[config.mk]
export PLATFORM = ihp-sg13g2
export DESIGN_NAME = cell_draw_control
export DESIGN_NICKNAME = d
export VERILOG_FILES = /design/src/rtl/cell_draw_pkg.sv /design/src/rtl/cell_draw_control_beat_counter.sv /design/src/rtl/cell_draw_control.sv
export SDC_FILE = /design/constraint.sdc
export NUM_CORES = 1
export LEC_CHECK = 0
export BUFFER_PORTS_ARGS = -buffer_cell sg13g2_buf_4
export CAP_MARGIN = 25
export CORE_UTILIZATION = 46
export DETAILED_ROUTE_END_ITERATION = 8
export HOLD_SLACK_MARGIN = 0.12
export PLACE_DENSITY = 0.78
export SLEW_MARGIN = 15
export SYNTH_ARGS = -nofsm -noshare
export SYNTH_HDL_FRONTEND = slang
export SYNTH_SLANG_ARGS = --single-unit
export TNS_END_PERCENT = 100
[constraint.sdc]
create_clock -name clk -period 1.42 [get_ports clk]
set_input_delay 0.142 -clock clk [delete_from_list [all_inputs] [get_ports clk]]
set_output_delay 0.142 -clock clk [all_outputs]
set_load 0.01 [all_outputs]
[src/rtl/cell_draw_pkg.sv]
// Shared constants and state encoding for the Game-of-Life cell drawing controller.
package cell_draw_pkg;

   localparam int GRID_COLS  = 40;
   localparam int GRID_ROWS  = 30;
   localparam int DRAW_BEATS = 17;
   localparam int CELL_PIX   = 4;

   localparam int ROW_W  = 5;
   localparam int COL_W  = 6;
   localparam int BEAT_W = 5;
   localparam int DATA_W = 40;

   typedef enum logic [2:0] {
      IDLE  = 3'd0,
      FETCH = 3'd1,
      LOAD  = 3'd2,
      DRAW  = 3'd3,
      NEXT  = 3'd4,
      DONE  = 3'd5
   } state_t;

endpackage

[src/rtl/cell_draw_control_beat_counter.sv]
// Beat counter for the DRAW phase; mirrors the datapath's 17-state pixel counter.
module beat_counter
   import cell_draw_pkg::*;
(
   input  logic              clk,
   input  logic              reset,
   input  logic              clr,
   input  logic              en,
   output logic [BEAT_W-1:0] beat,
   output logic              last
);

   logic [BEAT_W-1:0] beat_q;
   logic [BEAT_W-1:0] beat_d;

   always_comb begin
      last   = (beat_q == BEAT_W'(DRAW_BEATS - 1));
      beat_d = beat_q;
      if (clr) begin
         beat_d = {BEAT_W{1'b0}};
      end else if (en) begin
         beat_d = last ? {BEAT_W{1'b0}} : beat_q + BEAT_W'(1);
      end else begin
         beat_d = beat_q;
      end
   end

   always_ff @(posedge clk or posedge reset) begin
      if (reset) begin
         beat_q <= {BEAT_W{1'b0}};
      end else begin
         beat_q <= beat_d;
      end
   end

   assign beat = beat_q;

endmodule

[src/rtl/cell_draw_control.sv]
// Frame-walking initiator: per cell it loads the datapath, then runs 17 enable
// beats of which beats 1..16 carry a valid pixel to the VGA adapter.
module cell_draw_control
   import cell_draw_pkg::*;
(
   input  logic              clk,
   input  logic              reset,
   input  logic              start,
   input  logic [DATA_W-1:0] row_data,
   output logic [ROW_W-1:0]  row_addr,
   output logic [COL_W-1:0]  col_addr,
   output logic              ld_x,
   output logic              ld_y,
   output logic              ld_c,
   output logic              enable,
   output logic              plot,
   output logic              busy,
   output logic              done,
   output logic [DATA_W-1:0] row_data_out
);

   state_t            state_q, state_d;
   logic [ROW_W-1:0]  row_q, row_d;
   logic [COL_W-1:0]  col_q, col_d;
   logic [DATA_W-1:0] rdo_q, rdo_d;
   logic [BEAT_W-1:0] beat_s;
   logic              beat_last_s;

   beat_counter u_beat (
      .clk   (clk),
      .reset (reset),
      .clr   (state_q == LOAD),
      .en    (state_q == DRAW),
      .beat  (beat_s),
      .last  (beat_last_s)
   );

   always_comb begin
      state_d = state_q;
      row_d   = row_q;
      col_d   = col_q;
      rdo_d   = rdo_q;
      case (state_q)
         IDLE: begin
            row_d = {ROW_W{1'b0}};
            col_d = {COL_W{1'b0}};
            if (start) begin
               state_d = FETCH;
            end else begin
               state_d = IDLE;
            end
         end
         FETCH: begin
            rdo_d   = row_data;
            state_d = LOAD;
         end
         LOAD: begin
            state_d = DRAW;
         end
         DRAW: begin
            if (beat_last_s) begin
               state_d = NEXT;
            end else begin
               state_d = DRAW;
            end
         end
         NEXT: begin
            if (col_q < COL_W'(GRID_COLS - 1)) begin
               col_d   = col_q + COL_W'(1);
               state_d = LOAD;
            end else if (row_q < ROW_W'(GRID_ROWS - 1)) begin
               col_d   = {COL_W{1'b0}};
               row_d   = row_q + ROW_W'(1);
               state_d = FETCH;
            end else begin
               state_d = DONE;
            end
         end
         DONE: begin
            row_d   = {ROW_W{1'b0}};
            col_d   = {COL_W{1'b0}};
            state_d = IDLE;
         end
         default: begin
            state_d = IDLE;
         end
      endcase
   end

   always_ff @(posedge clk or posedge reset) begin
      if (reset) begin
         state_q <= IDLE;
         row_q   <= {ROW_W{1'b0}};
         col_q   <= {COL_W{1'b0}};
         rdo_q   <= {DATA_W{1'b0}};
      end else begin
         state_q <= state_d;
         row_q   <= row_d;
         col_q   <= col_d;
         rdo_q   <= rdo_d;
      end
   end

   // Strobes decode from flops only; beat 0 is the datapath's post-clear beat, so no plot.
   always_comb begin
      ld_x   = (state_q == LOAD);
      ld_y   = (state_q == LOAD);
      ld_c   = (state_q == LOAD);
      enable = (state_q == DRAW);
      plot   = (state_q == DRAW) && (beat_s != {BEAT_W{1'b0}});
      busy   = (state_q != IDLE);
      done   = (state_q == DONE);
   end

   assign row_addr     = row_q;
   assign col_addr     = col_q;
   assign row_data_out = rdo_q;

endmodule

# --- After elaboration in Yosys (flattened, before gate mapping) ---
# Cells that the tools add are included.
totals:
  elab_cells: 42
  reg_bits: 59
op_classes:
  muxes: 14
  addsub: 3
  n_eq_ne: 9
  n_reduce_logical: 9
  magnitude_cmp: 2
ops:
  columns: ["operator", "n"]
  rows:
  - ["$mux 5", 5]
  - ["$pmux 3 s5", 1]
  - ["$mux 6", 2]
  - ["$pmux 6 s2", 1]
  - ["$add 5x1->5 const B", 2]
  - ["$pmux 5 s2", 1]
  - ["$mux 3", 3]
  - ["$add 6x1->6 const B", 1]
  - ["$eq 3x2->1 const B", 2]
  - ["$eq 3x3->1 const B", 2]
  - ["$lt 6x6->1 const B", 1]
  - ["$eq 5x5->1 const B", 1]
  - ["$lt 5x5->1 const B", 1]
  - ["$reduce_bool 5->1", 1]
  - ["$ne 2x2->1 const B", 2]
  - ["$reduce_bool 2->1", 2]
  - ["$eq 3x1->1 const B", 1]
  - ["$logic_not 3->1", 1]
  - ["$ne 3x3->1 const B", 1]
  - ["$reduce_and 3->1", 1]
  - ["$reduce_bool 3->1", 1]
  - ["$reduce_and 2->1", 1]
  - ["$reduce_or 2->1", 1]
  - ["$logic_and 1x1->1", 1]
  - ["$mux 1", 1]

# --- Logic depth before layout (Yosys ltp) ---
# Gate-level depths: netlist of the first run.
logic_depth:
  ltp_word: 4
  ltp_mapped: 5

# --- Modules after synthesis ---
# From an unflattened synthesis of the first run, not the netlist that was laid out.
unflattened:
  hier_cells: 228
  hier_area_um2: 4842.3
by_module_without_submodules:
  columns: ["module", "cells_per_inst", "seq_area_each_um2", "instances", "area_each_um2"]
  rows:
  - ["cell_draw_control", 199, 2645.4, 1, 4367.0]
  - ["beat_counter", 29, 244.9, 1, 475.4]

# --- Least setup slack after synthesis of the first run ---
# OpenSTA, ideal clock, no wires.
synth_path:
  path_kind: "register to register"
  startpoint: "register col_q[0] (netlist: col_addr[0])"
  endpoint: "register col_q[0] (netlist: col_addr[0])"
  synth_period_minus_slack_ps: 1096
  path_stages_with_launch: 6
  n_path_buf: 1
  required_ps: 1302
  slack_ps: 324
  arrival_ps: 979
  setup_ps: 118
  path_cell_list: "dfrbpq_1 -> nand4_1 -> and2_1 -> buf_4 -> o21ai_1 -> a21o_1"
synth_via:
  elab_chain_cells: 3
synth_lines:
  columns: ["element", "line", "source"]
  rows:
  - ["start, declared", "cell_draw_control.sv:24", "logic [COL_W-1:0] col_q, col_d;"]
  - ["start signal, assigned", "cell_draw_control.sv:94", "col_q <= {COL_W{1'b0}};"]
  - ["start signal, assigned", "cell_draw_control.sv:99", "col_q <= col_d;"]
  - ["$add 6x1->6 or $lt 6x6->1 (tied branches)", "cell_draw_control.sv:69, cell_draw_control.sv:68", null]
  - ["$mux 6 or $ne 3x3->1 (tied branches)", null, null]
  - ["$pmux 6 s2 or $reduce_and 2->1 (tied branches)", null, null]
# Several ways; a longest one is shown, not always the timed one.
# A chain may end at the register's enable or synchronous reset.

# --- Final worst setup path of the first run ---
layout_path:
  startpoint: "register state_q[2]"
  endpoint: "output ld_y"
layout_via:
  elab_chain_cells: 1
layout_lines:
  columns: ["element", "line", "source"]
  rows:
  - ["start, declared", "cell_draw_control.sv:22", "state_t state_q, state_d;"]
  - ["start signal, assigned", "cell_draw_control.sv:97", "state_q <= state_d;"]
  - ["$eq 3x2->1", "cell_draw_control.sv:107", "ld_y = (state_q == LOAD);"]
  - ["end, declared", "cell_draw_control.sv:13", "output logic ld_y,"]
# Every way passes these cells.

==> run summary, run 1 <==
status - finished with violations
violated checks - max-fanout violations
number of buffers on the longest clock path - 2
post-place instance area - 6330 µm²
setup repair after global routing missed its margin - no
area taken by flip-flops and latches - 2890 µm²
IO Port Bufs - 100
leakage power summed over all cells - 243 nW
setup TNS - 0 ns
pins over their slew limit - 0
critical path class - reg2out
post-synthesis area per instance - 21.4 µm²
top-level port count - 101
area share of the largest cell type after synthesis - 60.7%
count of max-cap constraint violations - 0
launch point of the worst reg-to-reg path - col_addr[4]
VDD IR-drop max - 4.35 mV
number of core rows - 26
drt wl/cell - 30.8 µm
startpoint of the most critical hold path - row_data_out[22]
Skew-Pair Late Insertion Delay - 0.33 ns
overflow left after global routing - 0
wire length after detailed routing - 12,500 µm
number of H-tree branching levels - 4
x dimension of the die - 137 µm
total core area - 9950 µm²
ranking of synthesized cells by instance count - dfrbpq_1, mux2_1, nand2_1, nand3_1, o21ai_1
FILL cells - 366
number of standard cells after synthesis - 222
Final HPWL DP - 7970 µm
count of unique library cells instantiated by Yosys - 25
number of CTS-inserted buffers - 17
growth of design area from synthesis to finish - 56.5%
maximum clock frequency - 783 MHz
clk_skew - 0.00573 ns
net count reported at finish - 444
HP Class - reg2reg
largest net degree at the start of global routing - 17
router iterations before antenna repair - 4
remaining max-slew budget at the tightest pin - 85.9%
post-synthesis sequential area ratio - 60.7%
Multi-input gate area - 1740 µm²
Clock transition at path regs - 0.03 ns
Die ar. - 18,700 µm²
Well-Tap Cells - 0
count of clock tree sinks - 59
cell with the largest stage delay on the worst path - nand2b_1
fraction of final layout cells with drive strength greater than 1 - 30.7%
CTS tree - done
Synthesized Nets - 265
most repeated cell in the gate-level netlist after synthesis - dfrbpq_1
number of register bits inferred by synthesis - 59
final count of hold timing violations - 0
dominant cells by area after synthesis - dfrbpq_1, mux2_1, nand2_1
via count of the first global-routing pass - 2,490
dominant register cell in the synthesized netlist - dfrbpq_1
chip height - 137 µm
Placer Congestion - 0.473
first-pass GRT wire length - 18,700 µm
crit-path max cell delay - 0.23 ns
worst path required time - 1.28 ns
worst flop-to-flop path endpoint - col_addr[4]
clock root buffer master - buf_4
via-per-instance ratio - 5.93
critical path peak fanout - 8
number of remaining DRC errors - 0
critical path cell sequence - nand2b_1 > nor2_1 > buf_4
final clock period utilization by the worst path - 89.9%
Final setup violation count - 0
total of warnings raised by yosys - 1
Worst setup EP type - output pin
antenna violations before repair - 0
PD cells - 526 nW/µm²
most area-hungry cell type in the Yosys netlist - dfrbpq_1
setup slack of the worst register-to-register path - 0.20 ns
GRT Resource Usage Total - 9.38%
end point of the worst hold path - row_data_out[22]
1st-iter DRT viols - 169
Final min period - 1.28 ns
transition time at the pin with the least slew margin - 0.354 ns
post-synthesis instance area - 4760 µm²
critical path launch point type - flop
FF-to-FF path depth - 4
final antenna diode count - 0
post-detailed-route count of antenna-violating nets - 0
cell area after layout - 7450 µm²
vias post-DR - 2,397
Initial Utilization - 47.8%
Critical Path AT - 1.13 ns
max-fanout violation count - 1
worst hold path stage count - 1
## worst max-delay path by stage
| stage | start | to | slack [ns] | cells after the start |
|---|---|---|---|---|
| 2_1_floorplan | reset | col_addr[0] | 0.04 | 1 |
| 3_3_place_gp | col_addr[1] | col_addr[1] | 0.23 | 4 |
| 3_5_place_dp | col_addr[1] | col_addr[3] | 0.18 | 4 |
| 4_1_cts | state_q[2] | ld_y | 0.13 | 3 |
| 5_1_grt | state_q[2] | ld_y | 0.03 | 3 |
| 6_report | state_q[2] | ld_y | 0.14 | 3 |
## state kept, by name, summed over array words and instances (netlist names)
name	flops
u_beat.beat	5
state_q	3
row_data_out	40
col_addr	6
row_addr	5
## cell usage in the layout (no fill, tap or decap), types with 2 or more instances in the layout
| master | count |
|---|---|
| buf_4 | 102 |
| and2_1 | 5 |
| buf_8 | 16 |
| nor2b_1 | 4 |
| a21o_1 | 9 |
| mux2_1 | 41 |
| o21ai_1 | 10 |
| or2_1 | 3 |
| nor3_1 | 5 |
| buf_2 | 5 |
| inv_1 | 13 |
| a22oi_1 | 4 |
| nand2b_1 | 7 |
| dlygate4sd3_1 | 42 |
| nand3_1 | 10 |
| a21oi_1 | 8 |
| nor2_1 | 8 |
| buf_1 | 21 |
| nand2_1 | 16 |
| nand4_1 | 7 |
| dfrbpq_1 | 59 |
| or3_1 | 2 |
| nand3b_1 | 2 |
| or4_1 | 2 |
## timing repair
item / in CTS / in global routing
resized for setup: 0 / 0
setup endpoints to repair: 0 / 1
hold buffers: 42 / 0
endpoints found under the hold margin: 43 / 0
setup buffers: 0 / 1
## worst max-delay path, delay by kind of cell (launching register included)
kind / cells / cell delay [ns]
AND/OR/NAND/NOR: 2 / 0.43
flip-flops: 1 / 0.22
buffers and inverters: 1 / 0.15
## where the power goes
group	switching [W]	total, W	internal [W]
clock network	0.000499	0.00136	0.000857
logic	0.0000961	0.000293	0.000197
registers	0.0000231	0.00227	0.00224
total	0.000618	0.00392	0.00330
## kinds of logic (layout without fill, tap and decap cells)
family / Yosys count / after routing / share of synthesized area, %
mux: 41 / 41 / 15.6
simple gates: 73 / 73 / 14.0
flops: 59 / 59 / 60.7
xor+xnor: 1 / 1 / 0.305
compound gates: 31 / 31 / 6.75
buf+inv: 17 / 199 / 2.63
## cell type report
type	instances	area share [%]
clock buffer	17	5.26
clock inverter	5	0.365
inverter	8	0.585
multi-input combinational	146	23.4
sequential	59	38.8
timing repair buffer	169	31.6
## per-layer routing
| metal | track usage, % | wire [µm] | up-vias | share of wire, % |
|---|---|---|---|---|
| Metal5 | 0 | 0 | - | 0 |
| Metal4 | 0.127 | 225 | 0 | 1.8 |
| Metal3 | 14.3 | 5670 | 33 | 46 |
| Metal2 | 24.2 | 6560 | 1172 | 53 |
| Metal1 | - | - | 1192 | - |
## stage by stage
stage | total power, W | hold slack, ns | utilization, % | std cells | worst slack (ns)
6_report | 0.00392 | 0.320 | 74.8 | 404 | 0.144
5_1_grt | 0.00403 | 0.331 | 74.8 | 404 | 0.0322
4_1_cts | 0.00390 | 0.324 | 74.7 | 403 | 0.130
3_5_place_dp | 0.00249 | 0.314 | 63.6 | 339 | 0.180
3_3_place_gp | 0.00249 | 0.304 | 63.5 | 338 | 0.230
2_1_floorplan | 0.00234 | 0.273 | - | 222 | 0.0353
(Power assumes the default switching activity.)
==> inputs of run 2 (changes only) <==
Settings changed: CORE_UTILIZATION 46 to 33, PLACE_DENSITY 0.78 to unset.
==> run 2 against run 1 <==
Compared with the run above: the run still ends with max-fanout violations unresolved; critical endpoint is now plot; non-clock buffer count fell by 1; combinational power shrank 6%; fmax decreased by 0.32%; setup slack worse by 0.0041 ns; sequential power hardly changed; power shrank 0.83%.
==> run summary, run 2 (same netlist as run 1, synthesis figures left out) <==
fraction of final layout cells with drive strength greater than 1 - 31.0%
1st-iter DRT viols - 79
Clock transition at path regs - 0.03 ns
clock root buffer master - buf_4
number of core rows - 31
Final min period - 1.28 ns
count of max-cap constraint violations - 0
x dimension of the die - 155 µm
CTS tree - done
router iterations before antenna repair - 4
remaining max-slew budget at the tightest pin - 85.5%
violated checks - max-fanout violations
IO Port Bufs - 100
maximum clock frequency - 781 MHz
worst path required time - 1.28 ns
setup repair after global routing missed its margin - no
chip height - 155 µm
top library cells by usage in the layout, fill and taps aside - buf_4, dfrbpq_1, mux2_1, dlygate4sd3_1, buf_1
crit-path max cell delay - 0.19 ns
first-pass GRT wire length - 16,600 µm
critical path class - reg2out
number of buffers on the longest clock path - 2
wire length after detailed routing - 10,600 µm
Final HPWL DP - 7930 µm
clk_skew - 0.00573 ns
cell with the largest stage delay on the worst path - dfrbpq_1
drt wl/cell - 26.2 µm
transition time at the pin with the least slew margin - 0.363 ns
most common cell after layout, fill and taps aside - buf_4
max-fanout violation count - 1
number of flip-flops in the largest register - 40
antenna violations before repair - 0
final count of hold timing violations - 0
setup TNS - 0 ns
net count reported at finish - 443
PD cells - 522 nW/µm²
Skew-Pair Late Insertion Delay - 0.33 ns
post-detailed-route count of antenna-violating nets - 0
Critical Path AT - 1.14 ns
dpl ws - 0.264 ns
final worst setup slack - 0.140 ns
Initial Utilization - 34.0%
VDD IR-drop max - 7.39 mV
count of clock tree sinks - 59
HP Class - in2async
largest net degree at the start of global routing - 17
pins over their slew limit - 0
leakage power summed over all cells - 481 nW
vias post-DR - 2,163
Final setup violation count - 0
critical path launch point type - flop
top-level port count - 101
Well-Tap Cells - 0
number of buffers added for setup after CTS - 0
total core area - 14,000 µm²
number of CTS-inserted buffers - 17
GRT Resource Usage Total - 6.28%
FILL cells - 756
Die ar. - 24,100 µm²
growth of design area from synthesis to finish - 56.2%
critical path cell sequence - buf_1 > nor2b_2 > nand2_2 > a21oi_1 > buf_4
via count of the first global-routing pass - 2,408
critical path peak fanout - 7
final clock period utilization by the worst path - 90.2%
overflow left after global routing - 0
Worst setup EP type - output pin
Final Power - 0.00388 W
number of H-tree branching levels - 4
Placer Congestion - 0.494
status - finished with violations
number of remaining DRC errors - 0
final antenna diode count - 0
via-per-instance ratio - 5.37
==> run 2: changes by cell type in the layout (fill, tap and decap cells not counted), sizes merged <==
cell         previous run  this run
dlygate4sd3            42        41
==> run 2: power breakdown <==
group	internal [W]	total (W)	switching, W
logic	0.000194	0.000275	0.0000801
clock network	0.000857	0.00134	0.000487
registers	0.00225	0.00227	0.0000205
total	0.00330	0.00388	0.000588
==> run 2: what timing repair did <==
action                                  4_1_cts  5_1_grt
endpoints found under the setup margin        0        5
resized for setup                             0        4
hold buffers                                 41        0
hold endpoints to repair                     41        0
==> run 2: area by class of cell <==
| cell class | instances | area [µm²] | area share, % |
|---|---|---|---|
| multi-input cells | 146 | 1760 | 23.7 |
| repair buffers | 168 | 2320 | 31.2 |
| clock inverters | 5 | 27.2 | 0.366 |
| flip-flops and latches | 59 | 2890 | 38.9 |
| inverters | 8 | 43.5 | 0.586 |
| clock buffers | 17 | 392 | 5.27 |
==> run 2: worst paths after layout <==
check	depth (start not counted)	endpoint	start	slack [ns]
max	5	plot	state_q[1]	0.14
min	2	u_beat.beat[3]	reset	0.16
max reg2reg	5	col_addr[1]	state_q[0]	0.23
min reg2reg	2	row_addr[4]	row_addr[4]	0.31
max in group asynchronous	4	row_data_out[26]	reset	0.76
min in group clk	2	row_addr[4]	row_addr[4]	0.31
==> run 2: metal layers <==
layer | wire (µm) | GRT usage, % | vias up
Metal5 | 0 | 0 | -
Metal1 | - | - | 1192
Metal4 | 34 | 0 | 0
Metal2 | 6050 | 16.4 | 957
Metal3 | 4480 | 9.48 | 14
==> run 2: stage by stage <==
| step | hold slack (ns) | std cells | utilization [%] | area, µm² |
|---|---|---|---|---|
| floorplan | 0.273 | 222 | - | 4760 |
| global placement | 0.311 | 340 | 45.2 | 6330 |
| detailed placement | 0.296 | 340 | 45.2 | 6330 |
| CTS | 0.174 | 403 | 53.0 | 7420 |
| global route | 0.181 | 403 | 53.1 | 7440 |
| finish | 0.160 | 403 | 53.1 | 7440 |
==> run 2: worst max-delay path: cells and delay by family, from the launching register on <==
family	cells	cell delay [ns]
flip-flops	1	0.19
AO/OA/AOI/OAI	1	0.10
AND/OR/NAND/NOR	2	0.25
buffers and inverters	2	0.27
==> inputs of run 3 (changes only) <==
Clock period 1.42 ns to 1.38 ns, I/O delays scaled along.
==> run 3 against run 2 <==
Compared with the run above: the run still ends with max-fanout violations unresolved; first-iteration DRC count grew 48%; critical path depth is the same; clock-buffer cell count is the same; power grew 2.9%; wire length grew 4.5%; flip-flop and latch count is the same; largest cell class unchanged; register-to-register slack is essentially flat; clock power grew 3%; non-clock buffer count grew 1; design area grew 0.56%; sequential share of layout area shrank 0.22 points.
==> run summary, run 3 (same netlist as run 1, synthesis figures left out) <==
PD cells - 535 nW/µm²
cell with the largest stage delay on the worst path - dfrbpq_1
critical path class - reg2out
clk_skew - 0.00546 ns
number of remaining DRC errors - 0
count of clock tree sinks - 59
FF-to-FF path depth - 5
clock share of power - 34.6%
GRT Resource Usage Total - 6.48%
final antenna diode count - 0
x dimension of the die - 155 µm
proportion of power drawn by flip-flops and latches - 58.3%
Final min period - 1.24 ns
top-level port count - 101
Final Power - 0.00400 W
number of flip-flops in the largest register - 40
number of core rows - 31
Initial Utilization - 34.0%
count of max-cap constraint violations - 0
antenna violations before repair - 0
IO Port Bufs - 100
via count of the first global-routing pass - 2,469
post-detailed-route count of antenna-violating nets - 0
router iterations before antenna repair - 4
number of H-tree branching levels - 4
largest net degree at the start of global routing - 17
setup repair after global routing missed its margin - no
remaining max-slew budget at the tightest pin - 85.9%
HP Class - reg2reg
Final setup violation count - 0
origin of the worst setup path - state_q[1]
total core area - 14,000 µm²
FILL cells - 756
chip height - 155 µm
net count reported at finish - 444
max-fanout violation count - 1
drt wl/cell - 27.3 µm
crit-path max cell delay - 0.20 ns
VDD IR-drop max - 7.81 mV
number of CTS-inserted buffers - 17
switching share of power - 15.1%
transition time at the pin with the least slew margin - 0.353 ns
worst flop-to-flop path endpoint - col_addr[2]
combinational fraction of design power - 7.1%
overflow left after global routing - 0
top library cells by usage in the layout, fill and taps aside - buf_4, dfrbpq_1, dlygate4sd3_1, mux2_1, buf_1
setup TNS - 0 ns
Critical Path AT - 1.10 ns
Placer Congestion - 0.520
stages on the worst setup path - 5
clock root buffer master - buf_4
critical path cell sequence - buf_2 > nor2b_2 > nand2_2 > a21oi_2 > buf_4
CTS tree - done
net load switching power - 0.000603 W
critical path peak fanout - 7
combined buffer and inverter count along the critical path - 2
capture point of the worst path - plot
final worst hold slack - 0.319 ns
most common cell after layout, fill and taps aside - buf_4
status - finished with violations
first-pass GRT wire length - 17,100 µm
Cell Int Power - 0.00339 W
final clock period utilization by the worst path - 89.8%
Die ar. - 24,100 µm²
wire length after detailed routing - 11,000 µm
Worst setup EP type - output pin
Skew-Pair Late Insertion Delay - 0.33 ns
violated checks - max-fanout violations
critical path launch point type - flop
leakage power summed over all cells - 479 nW
worst path required time - 1.24 ns
fraction of final layout cells with drive strength greater than 1 - 31.9%
Well-Tap Cells - 0
Clock transition at path regs - 0.03 ns
final count of hold timing violations - 0
growth of design area from synthesis to finish - 57.1%
vias post-DR - 2,243
launch point of the worst reg-to-reg path - col_addr[2]
maximum clock frequency - 807 MHz
number of buffers on the longest clock path - 2
Final HPWL DP - 8070 µm
pins over their slew limit - 0
via-per-instance ratio - 5.55
1st-iter DRT viols - 117
Top delay family on crit path - simple AND/OR/NAND/NOR gates
setup slack of the worst register-to-register path - 0.23 ns
==> run 3: worst min-delay path by stage <==
stage	startpoint	endpoint	slack, ns	depth (start not counted)
finish	row_data_out[21]	row_data_out[21]	0.32	1
global route	row_data_out[21]	row_data_out[21]	0.33	1
CTS	row_data_out[21]	row_data_out[21]	0.32	1
detailed placement	row_addr[4]	row_addr[4]	0.31	2
global placement	row_data_out[18]	row_data_out[18]	0.31	1
floorplan	row_data[0]	row_data_out[0]	0.27	1
==> run 3: power groups by stage <==
| stage | clock, W | sequential, W | combinational [W] |
|---|---|---|---|
| after floorplan | 0 | 0.00236 | 0.0000439 |
| after global placement | 0 | 0.00235 | 0.000209 |
| after detailed placement | 0 | 0.00235 | 0.000210 |
| after CTS | 0.00141 | 0.00233 | 0.000288 |
| after global routing | 0.00149 | 0.00233 | 0.000305 |
| final | 0.00138 | 0.00233 | 0.000284 |
==> run 3: layout make-up <==
| cell class | instances | area, µm² | share of cell area (%) |
|---|---|---|---|
| inverter | 8 | 45.4 | 0.607 |
| sequential | 59 | 2890 | 38.7 |
| multi-input combinational | 146 | 1770 | 23.6 |
| clock inverter | 5 | 27.2 | 0.364 |
| timing repair buffer | 169 | 2360 | 31.5 |
| clock buffer | 17 | 392 | 5.24 |
==> run 3: stage by stage <==
step | util, % | area, µm² | cells | setup WS (ns)
CTS | 53.2 | 7450 | 403 | 0.0147
finish | 53.4 | 7480 | 404 | 0.141
global placement | 45.2 | 6330 | 338 | 0.168
detailed placement | 45.2 | 6330 | 338 | 0.110
global route | 53.4 | 7480 | 404 | 0.0413
floorplan | - | 4760 | 222 | 0.284
==> run 3: metal layers <==
layer / track usage, % / vias up / wire length [µm]
Metal2: 16.7 / 1009 / 6200
Metal5: 0 / - / 0
Metal3: 9.94 / 32 / 4690
Metal1: - / 1202 / -
Metal4: 0.0191 / 0 / 153
==> run 3: what timing repair did <==
action,in CTS,in global routing
hold buffers,42,0
pin swaps,0,1
gates resized for setup,1,4
endpoints found under the setup margin,4,7
hold endpoints to repair,45,0
setup buffers,1,1
